[config.mk]
export PLATFORM = ihp-sg13g2
export DESIGN_NAME = mvau_weight_stream
export DESIGN_NICKNAME = d
export VERILOG_FILES = /design/src/rtl/mvau_weight_stream.sv
export SDC_FILE = /design/constraint.sdc
export NUM_CORES = 1
export LEC_CHECK = 0
export ABC_AREA = 1
export BUFFER_PORTS_ARGS = -buffer_cell sg13g2_buf_1
export CAP_MARGIN = 0
export CORE_AREA = 35 35 98 101
export CTS_BUF_LIST = sg13g2_buf_16
export CTS_CLUSTER_SIZE = 6
export DETAILED_ROUTE_END_ITERATION = 8
export DIE_AREA = 0 0 133 136
export PLACE_DENSITY = 0.59
export SYNTH_ARGS = -nofsm -noshare
export SYNTH_HDL_FRONTEND = slang
export SYNTH_SLANG_ARGS = --single-unit
export TNS_END_PERCENT = 5
[constraint.sdc]
create_clock -name aclk -period 0.88 [get_ports aclk]
set_input_delay 0.088 -clock aclk [delete_from_list [all_inputs] [get_ports aclk]]
set_output_delay 0.088 -clock aclk [all_outputs]
set_load 0.02 [all_outputs]
[src/rtl/mvau_weight_stream.sv]
// Weight read sequencer and 2-deep stream buffer for one MVAU PE lane.
// Issues reads to a synchronous-read weight memory and delivers words in address order.
module mvau_weight_stream #(
  parameter int SIMD         = 2,
  parameter int TW           = 1,
  parameter int WMEM_DEPTH   = 4,
  parameter int WMEM_ADDR_BW = 4
) (
  input  logic                    aclk,
  input  logic                    aresetn,
  input  logic                    en,
  output logic [WMEM_ADDR_BW-1:0] wmem_addr,
  input  logic [SIMD*TW-1:0]      wmem_out,
  output logic                    wstrm_v,
  input  logic                    wstrm_rdy,
  output logic [SIMD*TW-1:0]      wstrm_data,
  output logic                    wstrm_last,
  output logic [1:0]              dbg_occ,
  output logic                    dbg_inflight
);

  localparam int DW = SIMD * TW;
  localparam logic [WMEM_ADDR_BW-1:0] LAST_ADDR = WMEM_ADDR_BW'(WMEM_DEPTH - 1);

  logic [WMEM_ADDR_BW-1:0] addr;
  logic                    inflight;
  logic                    inflight_last;
  logic [1:0]              occ;
  logic [1:0]              occ_after_pop;
  logic [DW-1:0]           head_data;
  logic                    head_last;
  logic [DW-1:0]           tail_data;
  logic                    tail_last;
  logic                    pop;
  logic                    push;
  logic                    issue;
  logic                    at_last;
  logic [2:0]              credit_used;

  // Stream handshake: a word transfers on every edge where wstrm_v && wstrm_rdy;
  // once wstrm_v is high it and the head word hold until that transfer happens.
  always_comb begin
    pop           = wstrm_v && wstrm_rdy;
    push          = inflight;
    at_last       = (addr == LAST_ADDR);
    credit_used   = {1'b0, occ} + {2'b0, inflight} - {2'b0, pop};
    issue         = en && (credit_used < 3'd2);
    occ_after_pop = occ - {1'b0, pop};
  end

  always_ff @(posedge aclk or negedge aresetn) begin
    if (!aresetn) begin
      addr          <= '0;
      inflight      <= 1'b0;
      inflight_last <= 1'b0;
    end else begin
      inflight <= issue;
      if (issue) begin
        inflight_last <= at_last;
        addr          <= at_last ? '0 : addr + WMEM_ADDR_BW'(1);
      end
    end
  end

  // The memory re-reads every edge, so the landing word is captured unconditionally;
  // the credit check above guarantees a free slot.
  always_ff @(posedge aclk or negedge aresetn) begin
    if (!aresetn) begin
      occ       <= 2'd0;
      head_data <= '0;
      head_last <= 1'b0;
      tail_data <= '0;
      tail_last <= 1'b0;
    end else begin
      if (pop) begin
        head_data <= tail_data;
        head_last <= tail_last;
      end
      if (push) begin
        if (occ_after_pop == 2'd0) begin
          head_data <= wmem_out;
          head_last <= inflight_last;
        end else begin
          tail_data <= wmem_out;
          tail_last <= inflight_last;
        end
      end
      occ <= occ_after_pop + {1'b0, push};
    end
  end

  assign wmem_addr    = addr;
  assign wstrm_v      = (occ != 2'd0);
  assign wstrm_data   = head_data;
  assign wstrm_last   = head_last;
  assign dbg_occ      = occ;
  assign dbg_inflight = inflight;

endmodule

* Yosys cells after proc, flatten, opt, wreduce, memory -nomap -nowiden
Cells that the tools add are included.
Word-level totals: flip-flop bits (word level) 14, input bits 6, output and inout bits 11, logic and storage cells 28
Operators by class: add/subtract/negate cells 5, order comparisons 1, eq/ne operators 1, muxes and demuxes 7, bitwise logic cells 1, reduce and logical (&&, ||, !) cells 5
Operators by type and width (count):
- $mux 2 | 3
- $add 4x1->4 const B | 1
- $eq 4x2->1 const B | 1
- $mux 4 | 1
- $add 2x1->3 | 1
- $lt 3x2->1 const B | 1
- $mux 1 | 3
- $sub 3x1->3 | 1
- $add 2x1->2 | 1
- $logic_and 1x1->1 | 2
- $logic_not 2->1 | 1
- $reduce_and 2->1 | 1
- $reduce_bool 2->1 | 1
- $sub 2x1->2 | 1
- $not 1->1 | 1

* Logic depth before layout (Yosys ltp)
Gate-level depths: netlist of the first run.
depth after elaboration 6, mapped depth 7, gate-level depth less buffers 7

* Worst setup path before layout of the first run
No wires, ideal clock.
path type register to register, start register occ[1] (netlist: dbg_occ[1]), end register head_data[0] (netlist: wstrm_data[0]), library setup time 0.117 ns, arrival 0.764 ns, required time 0.763 ns, setup slack -0.001 ns, cell stages (with the launch flop) 7, buffers on the path 0, period minus slack after synthesis 0.881 ns, path through dfrbpq_1 > inv_1 > nand2_1 > nand2_1 > nor2b_1 > nand2_1 > nand2_1
On the way: cells in the longest elaborated chain, start to end 6, elaborated cells on any way between the ends 7, those cells by class add/sub (1); mux (3); reduce/logical (3)
RTL lines:
- start: declaration | line 28 | logic [1:0] occ;
- start signal: assignment | line 88 | occ <= occ_after_pop + {1'b0, push};
- $reduce_bool 2->1 * | line 93 | assign wstrm_v = (occ != 2'd0);
- named net wstrm_v | line 14 | output logic wstrm_v,
- $logic_and 1x1->1 * | line 43 | pop = wstrm_v && wstrm_rdy;
- $sub 2x1->2 | line 48 | occ_after_pop = occ - {1'b0, pop};
- $logic_not 2->1 | line 80 | if (occ_after_pop == 2'd0) begin
- $mux 2 | line 80
- $mux 2 * | line 79 | if (push) begin
- end signal: assignment | line 76 | head_data <= tail_data;
- end signal: assignment | line 81 | head_data <= wmem_out;
- end: declaration | line 30 | logic [DW-1:0] head_data;
The timed path passes the listed nets; every way through them passes the cells marked *. A chain may end at the register's enable or synchronous reset.

* Worst setup path after layout of the first run
start register occ[0] (netlist: dbg_occ[0]), end register addr[2] (netlist: wmem_addr[2])
On the way: cells in the longest elaborated chain, start to end 5, elaborated cells on any way between the ends 6, those cells by class add/sub (2); order compare (1); reduce/logical (3)
RTL lines:
- branches (longest 2 deep; another with $add 2x1->3)
- $sub 3x1->3 * | line 46 | credit_used = {1'b0, occ} + {2'b0, inflight} - {2'b0, pop};
- $lt 3x2->1 * | line 47 | issue = en && (credit_used < 3'd2);
- $logic_and 1x1->1 * | line 47
- end signal: assignment | line 60 | addr <= at_last ? '0 : addr + WMEM_ADDR_BW'(1);
- end: declaration | line 25 | logic [WMEM_ADDR_BW-1:0] addr;
Mark *: on every way between the ends.

==> flow_metrics.tcl, run 1 <==
set metrics [dict create \
    run_status "complete, no violations" \
    critical_path.startpoint_type "flip-flop" \
    worst_r2r_startpoint "dbg_occ[0]$_DFF_PN0_" \
    clock_transition_at_path_regs_ns 0.02 \
    critical_path_class "reg2reg" \
    post_dp_cell_area_um2 1460 \
    grt_setup_unrepaired "true" \
    synth.cell_area_um2 1260 \
    whs_path_depth 3 \
    mappedNetlistNets 89 \
    antennaDiodeCount 0 \
    finalWirelength_um 2620 \
    fp.dieW_um 133 \
    min-delay-start "wmem_out[0]" \
    wire_length_of_the_first_global_routing_pass_um 4230 \
    endpoint_kind "flip-flop" \
    timing.slew.headroom 0.941 \
    clock_path_buffers 2 \
    crit_path_max_fanout 3 \
    root_buffer "sg13g2_buf_16" \
    seqPwrFrac 0.453 \
    placeableCoreArea_um2 3800 \
    fin_area_um2 1680 \
    reg2reg_depth 7 \
    yosys_warn_count 1 \
    synth.lib_cells_used.distinct 15 \
    drt_first_pass_iters 3 \
    final_max_slew_viol_count 0 \
    syn_inst 83 \
    fillers 241 \
    mostFrequentLayoutCell "sg13g2_buf_1" \
    min_delay_worst_type "in2reg" \
    globalRoute.totalOverflow 0 \
    finClkSkew_ns 0.00130 \
    worstSkewPairLatency_ns 0.12 \
    share_clk_of_total_power 0.231 \
    combinational_power_share 0.316 \
    first_global_vias 640 \
    timing.reg2reg.setup_slack_ns 0.03 \
    clock_h_tree_levels 1 \
    finish.net_count 126 \
    intPower_uw 2070 \
    cts-hold-fix-buffers 0 \
    detailroute.via_count 608 \
    swShare 0.281 \
    timing.final.ws_setup_ns 0.0304 \
    p_per_area_nw_per_um2 1720 \
    mostFrequentLayoutCells "27 x sg13g2_buf_1, 18 x sg13g2_nand2_1, 12 x sg13g2_dfrbpq_1, 9 x sg13g2_inv_1, 9 x sg13g2_nand2_2" \
    leakage_power_uw 0.141 \
    port-buffer-count 16 \
    well_tap_count 0 \
    max_freq_ghz 1.18 \
    wire_per_inst_um 22.2 \
    tritoncts_num_sinks 14 \
    synthesis.area_per_instance_um2 15.2 \
    required_ns 0.88 \
    hold-path-endpoint "tail_data[0]$_DFFE_PN0P_" \
    multi_input_comb_area_um2 541 \
    cts_made_buffers 3 \
    final_antenna_net_count 0 \
    die-area_um2 18100 \
    synth_area_leader_cell "sg13g2_dfrbpq_1" \
    synth_sequential_area_ratio 0.545 \
    max_cap_viol_count 0 \
    ys_seq_elements 14 \
    initialDrtViolationCount 24 \
    finalHoldViolations 0 \
    drc 0 \
    fraction_of_synthesized_cell_area_taken_by_the_top_area_cell_type 0.545 \
    period_minus_slack_ns 0.850 \
    gr-usage-all-layers 0.0218 \
    via_per_inst 5.15 \
    cp_arrival_ns 0.85 \
    row_count 16 \
    area.growth.synth_to_final_pct 33.1 \
    grt_max_degree 8 \
    die-height_um 136 \
    dp_hpwl_um 2160 \
    dpl_worst_slack_ns -0.0846 \
    layout.area.seq_um2 689 \
    design.portCount 17 \
    grt_antenna_before_repair 0 \
    start_util 0.331 \
    timing_worst_slew_pin_value_ns 0.148 \
    cts_tree "built" \
    gpl.final_weighted_congestion 0.485 \
    final_core_utilization 0.441 \
    switching_component_of_the_power_uw 808 \
    worst_r2r_endpoint "wmem_addr[2]$_DFFE_PN0P_" \
    max-vdd-ir-drop_uv 10100 \
    report.final.setup_viol 0 \
    number_of_max_fanout_violations_in_the_final_report 0 \
    period_utilisation_layout 0.966 \
    final_layout_size_suffix_gt1_frac 0.220 \
    yosys-top-cells-area "sg13g2_dfrbpq_1 54%, sg13g2_nand2_1 13%, sg13g2_a21oi_1 5.8%" \
]
[how the worst max path moves through the flow]
stage	slack, ns	end	cells past startpoint	startpoint
after floorplan	0.006	wmem_addr[2]$_DFFE_PN0P_	5	dbg_occ[1]$_DFF_PN0_
after global placement	-0.03	wmem_addr[2]$_DFFE_PN0P_	7	dbg_occ[0]$_DFF_PN0_
after detailed placement	-0.08	wmem_addr[2]$_DFFE_PN0P_	7	dbg_occ[0]$_DFF_PN0_
after CTS	0.03	wmem_addr[2]$_DFFE_PN0P_	7	dbg_occ[0]$_DFF_PN0_
after global routing	-0.03	inflight_last$_DFFE_PN0P_	7	dbg_occ[0]$_DFF_PN0_
final	0.03	wmem_addr[2]$_DFFE_PN0P_	7	dbg_occ[0]$_DFF_PN0_
[power groups by stage]
| stage | Combinational (uW) | Sequential, uW | Clock (uW) |
|---|---|---|---|
| after floorplan | 406 | 1410 | 0 |
| after global placement | 818 | 1300 | 0 |
| after detailed placement | 829 | 1310 | 0 |
| after CTS | 870 | 1300 | 673 |
| after global routing | 1040 | 1320 | 697 |
| final | 908 | 1300 | 665 |
[state kept, by name (all words and copies together) (netlist names)]
signal         cells
dbg_occ            2
tail_last          1
wstrm_data         2
inflight_last      1
wmem_addr          4
tail_data          2
dbg_inflight       1
wstrm_last         1
[layout make-up]
| type | count | share of cell area |
|---|---|---|
| repair buffers | 32 | 0.147 |
| clock buffers | 3 | 0.0812 |
| multi-input cells | 58 | 0.323 |
| flip-flops and latches | 14 | 0.411 |
| inverters | 11 | 0.0379 |
[timing repair]
action                                 in CTS  in global routing
gates resized for setup                     1                 11
pin swaps                                   1                  2
setup buffers                               4                  1
endpoints found under the hold margin       0                  0
setup endpoints to repair                   6                 10
[worst max-delay path, cell delays in order, from the launching register on]
cell and delay [ns]:
sg13g2_dfrbpq_2 0.19, sg13g2_inv_2 0.03, sg13g2_nand3_1 0.13, sg13g2_nand2_2 0.07
sg13g2_nand3_1 0.11, sg13g2_buf_4 0.12, sg13g2_nand2_2 0.03, sg13g2_nand2_1 0.05
[cells in the mapped netlist (all sizes together)]
cell type / instances
nand3: 4
nor2b: 3
xor2: 1
nand4: 3
xnor2: 2
nor2: 6
nor3: 4
dfrbpq: 14
a21oi: 8
inv: 11
nand2: 27
[kinds of logic (layout without fill, tap and decap cells)]
| kind of cell | count (synthesis) | after routing | synth area share |
|---|---|---|---|
| AOI/OAI and AO/OA | 8 | 8 | 0.0576 |
| xor gates and xnor gates | 3 | 3 | 0.0346 |
| buffers and inverters | 11 | 46 | 0.0504 |
| DFF | 14 | 14 | 0.545 |
| and+or+nand+nor | 47 | 47 | 0.313 |
[metal layers]
layer / wire (um) / vias to the layer above / share of wire / GRT usage
Metal1: - / 348 / - / -
Metal2: 1470 / 254 / 0.56 / 0.0553
Metal3: 1120 / 6 / 0.43 / 0.0344
Metal4: 32 / 0 / 0.012 / 0
Metal5: 0 / - / 0 / 0
[per-stage QoR]
step	total power [uW]	std cells	setup TNS (ns)	hold slack, ns
floorplan	1810	83	0	0.185
global placement	2120	110	-0.138	0.284
detailed placement	2130	110	-0.339	0.283
CTS	2850	117	0	0.156
global route	3060	118	-0.135	0.174
finish	2880	118	0	0.165
Note: power is estimated with default switching activity, not from simulation.
==> run 2, diff against run 1 <==
- PLACE_DENSITY: 0.59 -> not set
==> run 2 against run 1 <==
Clock power about the same. Sequential cell count unchanged. Final cell count fell by 4.2%. Worst setup slack better by 0.011 ns. Clock-buffer cell count unchanged. Critical endpoint is now wmem_addr[3]$_DFFE_PN0P_.
==> flow_metrics.tcl, run 2 (synthesis results as in run 1) <==
set metrics [dict create \
    p_per_area_nw_per_um2 1730 \
    via_per_inst 5.29 \
    final_antenna_net_count 0 \
    final_layout_size_suffix_gt1_frac 0.159 \
    die-area_um2 18100 \
    dp_hpwl_um 1970 \
    cts_tree "built" \
    finalWirelength_um 2460 \
    gpl.final_weighted_congestion 0.481 \
    design.portCount 17 \
    globalRoute.totalOverflow 0 \
    initialDrtViolationCount 19 \
    switching_component_of_the_power_uw 786 \
    first_global_vias 624 \
    well_tap_count 0 \
    finalHoldViolations 0 \
    swShare 0.281 \
    mostFrequentLayoutCell "sg13g2_buf_1" \
    mostFrequentLayoutCells "24 x sg13g2_buf_1, 21 x sg13g2_nand2_1, 13 x sg13g2_dfrbpq_1, 9 x sg13g2_inv_1, 7 x sg13g2_a21oi_1" \
    seqPwrFrac 0.468 \
    finClkSkew_ns 0.00144 \
    endpoint_kind "flip-flop" \
    period_utilisation_layout 0.954 \
    detailroute.via_count 598 \
    number_of_max_fanout_violations_in_the_final_report 0 \
    drc 0 \
    critical_path_class "reg2reg" \
    timing.slew.headroom 0.915 \
    final_max_slew_viol_count 0 \
    run_status "complete, no violations" \
    cp_arrival_ns 0.84 \
    wire_per_inst_um 21.8 \
    drt_first_pass_iters 4 \
    clock_path_buffers 2 \
    critical_path.startpoint_type "flip-flop" \
    grt_antenna_before_repair 0 \
    intPower_uw 2020 \
    post_dp_cell_area_um2 1450 \
    report.final.setup_viol 0 \
    share_clk_of_total_power 0.238 \
    wire_length_of_the_first_global_routing_pass_um 3790 \
    min_delay_worst_type "in2reg" \
    worstSkewPairLatency_ns 0.12 \
    fp.dieW_um 133 \
    placeableCoreArea_um2 3800 \
    antennaDiodeCount 0 \
    clock_h_tree_levels 1 \
    grt_setup_unrepaired "true" \
    tritoncts_num_sinks 14 \
    crit_path_max_fanout 6 \
    leakage_power_uw 0.144 \
    max-vdd-ir-drop_uv 8120 \
    required_ns 0.89 \
    combinational_power_share 0.294 \
    largest_register_ff_count 4 \
    period_minus_slack_ns 0.839 \
    finish.net_count 121 \
    max_freq_ghz 1.19 \
    max_cap_viol_count 0 \
    gr-usage-all-layers 0.0193 \
    grt_max_degree 9 \
    fin_area_um2 1620 \
    cts_made_buffers 3 \
    clock_transition_at_path_regs_ns 0.02 \
    die-height_um 136 \
    whs_ns 0.162 \
    row_count 16 \
    root_buffer "sg13g2_buf_16" \
    port-buffer-count 16 \
    total_power_uw 2800 \
    timing_worst_slew_pin_value_ns 0.213 \
    area.growth.synth_to_final_pct 28.4 \
    start_util 0.331 \
]
run 2: changes by cell type in the layout (fill, tap and decap cells not counted), sizes merged:
cell	delta
buf	-5
run 2: layout make-up:
type,count,area [um2]
Inverter,11,63.5
Fill cell,241,2190
Multi-Input combinational cell,58,523
Timing Repair Buffer,27,207
Sequential cell,14,688
Clock buffer,3,136
run 2: worst paths after layout:
check	from	endpoint	slack (ns)	cells after the start
max in group asynchronous	aresetn	tail_data[1]$_DFFE_PN0P_	0.38	2
setup reg to reg	dbg_occ[0]$_DFF_PN0_	wmem_addr[3]$_DFFE_PN0P_	0.04	8
hold / removal	wmem_out[0]	tail_data[0]$_DFFE_PN0P_	0.16	3
hold reg to reg	tail_data[0]$_DFFE_PN0P_	tail_data[0]$_DFFE_PN0P_	0.29	2
setup / recovery	dbg_occ[0]$_DFF_PN0_	wmem_addr[3]$_DFFE_PN0P_	0.04	8
min in group asynchronous	aresetn	wmem_addr[1]$_DFFE_PN0P_	0.31	1
run 2: critical path: stages, from the launching register on:
cell and delay, ns:
sg13g2_dfrbpq_2 0.19, sg13g2_inv_2 0.04, sg13g2_nand3_1 0.12, sg13g2_nand2_2 0.08
sg13g2_nand2_2 0.05, sg13g2_nand3_1 0.05, sg13g2_buf_4 0.11, sg13g2_nand2_1 0.05
sg13g2_nand2_1 0.04
run 2: metrics by stage:
stage,cells,setup WS [ns],utilization,TNS (ns)
floorplan,83,0.00600,-,0
global placement,108,0.0570,0.381,0
detailed placement,108,0.0345,0.381,0
CTS,111,0.0257,0.417,0
global route,113,-0.0342,0.425,-0.146
finish,113,0.0409,0.425,0
run 2: power by group through the flow:
stage / logic [uW] / registers (uW) / clock network (uW)
final: 823 / 1310 / 667
after global routing: 938 / 1340 / 697
after CTS: 804 / 1310 / 678
after detailed placement: 797 / 1320 / 0
after global placement: 785 / 1310 / 0
after floorplan: 406 / 1410 / 0
run 2: routing by layer:
metal	vias up	global-route usage	routed length [um]
Metal3	0	0.0373	1290
Metal4	0	0	0
Metal2	263	0.0398	1180
Metal1	335	-	-
Metal5	-	0	0
run 2: repair_timing:
item                       in CTS  in global routing
setup endpoints to repair       0                  9
setup buffers                   0                  3
gates resized for setup         0                  3
hold buffers                    0                  0
==> run 3, diff against run 2 <==
- ABC_AREA: 1 -> not set
- TNS_END_PERCENT: 5 -> not set
==> run 3 against run 2 <==
Worst setup slack better by 0.0082 ns. Die area stayed put. Core utilization shrank 2.7 points. Final cell count shrank 27%. Sequential power increased by 5%. First-iteration DRC count fell by 68%. Global-route usage is 0.17 points lower. Clock skew is 0.00074 ns lower. Worst hold slack better by 0.0030 ns. Maximum frequency grew 0.99%. Sequential cell count unchanged. Combinational power grew 5.8%.
==> flow_metrics.tcl, run 3 <==
set metrics [dict create \
    synth_area_leader_cell "sg13g2_dfrbpq_1" \
    critPathMaxStageDelay_ns 0.22 \
    die-area_um2 18100 \
    crit_path_max_fanout 6 \
    detailroute.via_count 433 \
    worstSkewPairLatency_ns 0.12 \
    max-vdd-ir-drop_uv 9900 \
    finClkSkew_ns 0.000703 \
    tritoncts_num_sinks 14 \
    max_cap_viol_count 0 \
    synth.lib_cells_used.distinct 19 \
    fraction_of_synthesized_cell_area_taken_by_the_top_area_cell_type 0.566 \
    well_tap_count 0 \
    clock_transition_at_path_regs_ns 0.02 \
    reg2reg_depth 4 \
    finish.net_count 89 \
    min_delay_worst_type "in2reg" \
    number_of_max_fanout_violations_in_the_final_report 0 \
    final_max_slew_viol_count 0 \
    mappedNetlistNets 63 \
    dp_hpwl_um 1840 \
    gpl.final_weighted_congestion 0.482 \
    final_antenna_net_count 0 \
    row_count 16 \
    slowest_stage "sg13g2_dfrbpq_1" \
    initialDrtViolationCount 6 \
    critical_path_class "reg2reg" \
    cts_tree "built" \
    post_dp_cell_area_um2 1360 \
    yosys_warn_count 1 \
    syn_inst 57 \
    layout.area.seq_um2 689 \
    clock_path_buffers 2 \
    finalWirelength_um 2170 \
    timing.reg2reg.setup_slack_ns 0.05 \
    wire_length_of_the_first_global_routing_pass_um 3220 \
    period_minus_slack_ns 0.831 \
    grt_antenna_before_repair 0 \
    synth.cell_area_um2 1210 \
    mostFrequentLayoutCells "19 x sg13g2_buf_1, 12 x sg13g2_dfrbpq_1, 11 x sg13g2_mux2_1, 5 x sg13g2_o21ai_1, 4 x sg13g2_xnor2_1" \
    postCtsResizedCells 0 \
    yosys-top-cells-area "sg13g2_dfrbpq_1 57%, sg13g2_mux2_1 16%, sg13g2_xnor2_1 4.8%" \
    ys_seq_elements 14 \
    metal2_length_um 1060 \
    largest_register_ff_count 4 \
    finalHoldViolations 0 \
    final_layout_size_suffix_gt1_frac 0.171 \
    port-buffer-count 16 \
    antennaDiodeCount 0 \
    wire_per_inst_um 26.4 \
    setup_tns_final_ns 0 \
    cp_arrival_ns 0.83 \
    endpoint_kind "flip-flop" \
    clock_h_tree_levels 1 \
    start_util 0.319 \
    multi_input_comb_area_um2 515 \
    first_global_vias 489 \
    required_ns 0.88 \
    die-height_um 136 \
    cts-hold-fix-buffers 0 \
    crit_path_cell_trace "nor2b_2, o21ai_1, buf_2, mux2_1" \
    area.growth.synth_to_final_pct 24.9 \
    period_utilisation_layout 0.944 \
    fin_area_um2 1510 \
    critical_path.startpoint_type "flip-flop" \
    drt_first_pass_iters 3 \
    root_buffer "sg13g2_buf_16" \
    fp.dieW_um 133 \
    report.final.setup_viol 0 \
    synth_top_flop_cell "sg13g2_dfrbpq_1" \
    run_status "complete, no violations" \
    grt_max_degree 9 \
    mostFrequentLayoutCell "sg13g2_buf_1" \
    wl_metal3_um 1090 \
    synthesis.area_per_instance_um2 21.3 \
    grt_setup_unrepaired "false" \
    fillers 248 \
    most_common_cell_in_the_netlist "sg13g2_dfrbpq_1" \
    placeableCoreArea_um2 3800 \
    leakage_power_uw 0.151 \
    max_freq_ghz 1.20 \
    timing.slew.headroom 0.924 \
    drc 0 \
    timing_worst_slew_pin_value_ns 0.190 \
    via_per_inst 5.28 \
    synth_sequential_area_ratio 0.566 \
    gr-usage-all-layers 0.0176 \
    p_per_area_nw_per_um2 1930 \
    cts_made_buffers 3 \
    whs_path_depth 2 \
    synth.top_cells.by_count "14 x sg13g2_dfrbpq_1, 11 x sg13g2_mux2_1, 5 x sg13g2_o21ai_1" \
    globalRoute.totalOverflow 0 \
    metal4_wirelength_um 17 \
    design.portCount 17 \
]
-- run 3: changes by cell type in the layout (fill, tap and decap cells not counted), moves of 4 or more --
| cell | previous run | this run |
|---|---|---|
| sg13g2_nand2_1 | 21 | 1 |
| sg13g2_nand2_2 | 6 | 1 |
| sg13g2_inv_1 | 9 | 3 |
| sg13g2_o21ai_1 | 0 | 5 |
| sg13g2_buf_1 | 24 | 19 |
| sg13g2_mux2_1 | 0 | 11 |
| sg13g2_a21oi_1 | 7 | 2 |
| sg13g2_nor3_1 | 4 | 0 |
-- run 3: repair_timing --
action,4_1_cts,5_1_grt
setup buffers,1,0
endpoints found under the hold margin,0,0
setup endpoints to repair,1,0
-- run 3: per-layer routing --
metal,share of wire,vias up,track usage
Metal4,0.0078,0,0
Metal5,0,-,0
Metal1,-,255,-
Metal3,0.50,6,0.0330
Metal2,0.49,172,0.0378
-- run 3: kinds of logic (layout without fill, tap and decap cells) --
| group | Yosys count | in the layout | synth area share |
|---|---|---|---|
| buf+inv | 2 | 27 | 0.00898 |
| simple gates | 18 | 18 | 0.148 |
| mux | 11 | 11 | 0.165 |
| flops | 14 | 14 | 0.566 |
| compound gates | 8 | 8 | 0.0644 |
| xor+xnor | 4 | 4 | 0.0479 |
-- run 3: final timing paths --
kind,endpoint,from
worst max-delay path,tail_data[0]$_DFFE_PN0P_,dbg_occ[0]$_DFF_PN0_
worst min-delay path,tail_data[1]$_DFFE_PN0P_,wmem_out[1]
worst max register to register,tail_data[0]$_DFFE_PN0P_,dbg_occ[0]$_DFF_PN0_
worst min register to register,wmem_addr[0]$_DFFE_PN0P_,wmem_addr[0]$_DFFE_PN0P_
max in group asynchronous,wmem_addr[1]$_DFFE_PN0P_,aresetn
min in group asynchronous,tail_last$_DFFE_PN0P_,aresetn
-- run 3: cell type report --
type / count / share of cell area
inverters: 2 / 0.00719
repair buffers: 21 / 0.103
multi-input cells: 41 / 0.341
clock inverters: 1 / 0.00360
flip-flops and latches: 14 / 0.456
clock buffers: 3 / 0.0899
-- run 3: per-stage QoR --
stage | setup slack [ns] | cells | util | total power [uW] | hold WS (ns)
final | 0.0491 | 82 | 0.398 | 2920 | 0.165
after global placement | 0.000194 | 77 | 0.358 | 2250 | 0.282
after detailed placement | 0.0118 | 77 | 0.358 | 2260 | 0.293
after global routing | 0.000427 | 82 | 0.398 | 3050 | 0.170
after floorplan | 0.00244 | 57 | - | 2000 | 0.185
after CTS | 0.0504 | 82 | 0.398 | 2960 | 0.159
-- run 3: report_power, final --
group          internal (uW)  switching [uW]  total (uW)
combinational            454             417         871
sequential              1240             126        1370
clock                    500             177         677
-- run 3: worst max-delay path, delay by kind of cell, from the launching register on --
kind            cells  cell delay (ns)
flops               1             0.22
mux                 1             0.13
buf+inv             1             0.10
compound gates      1             0.08
simple gates        1             0.17
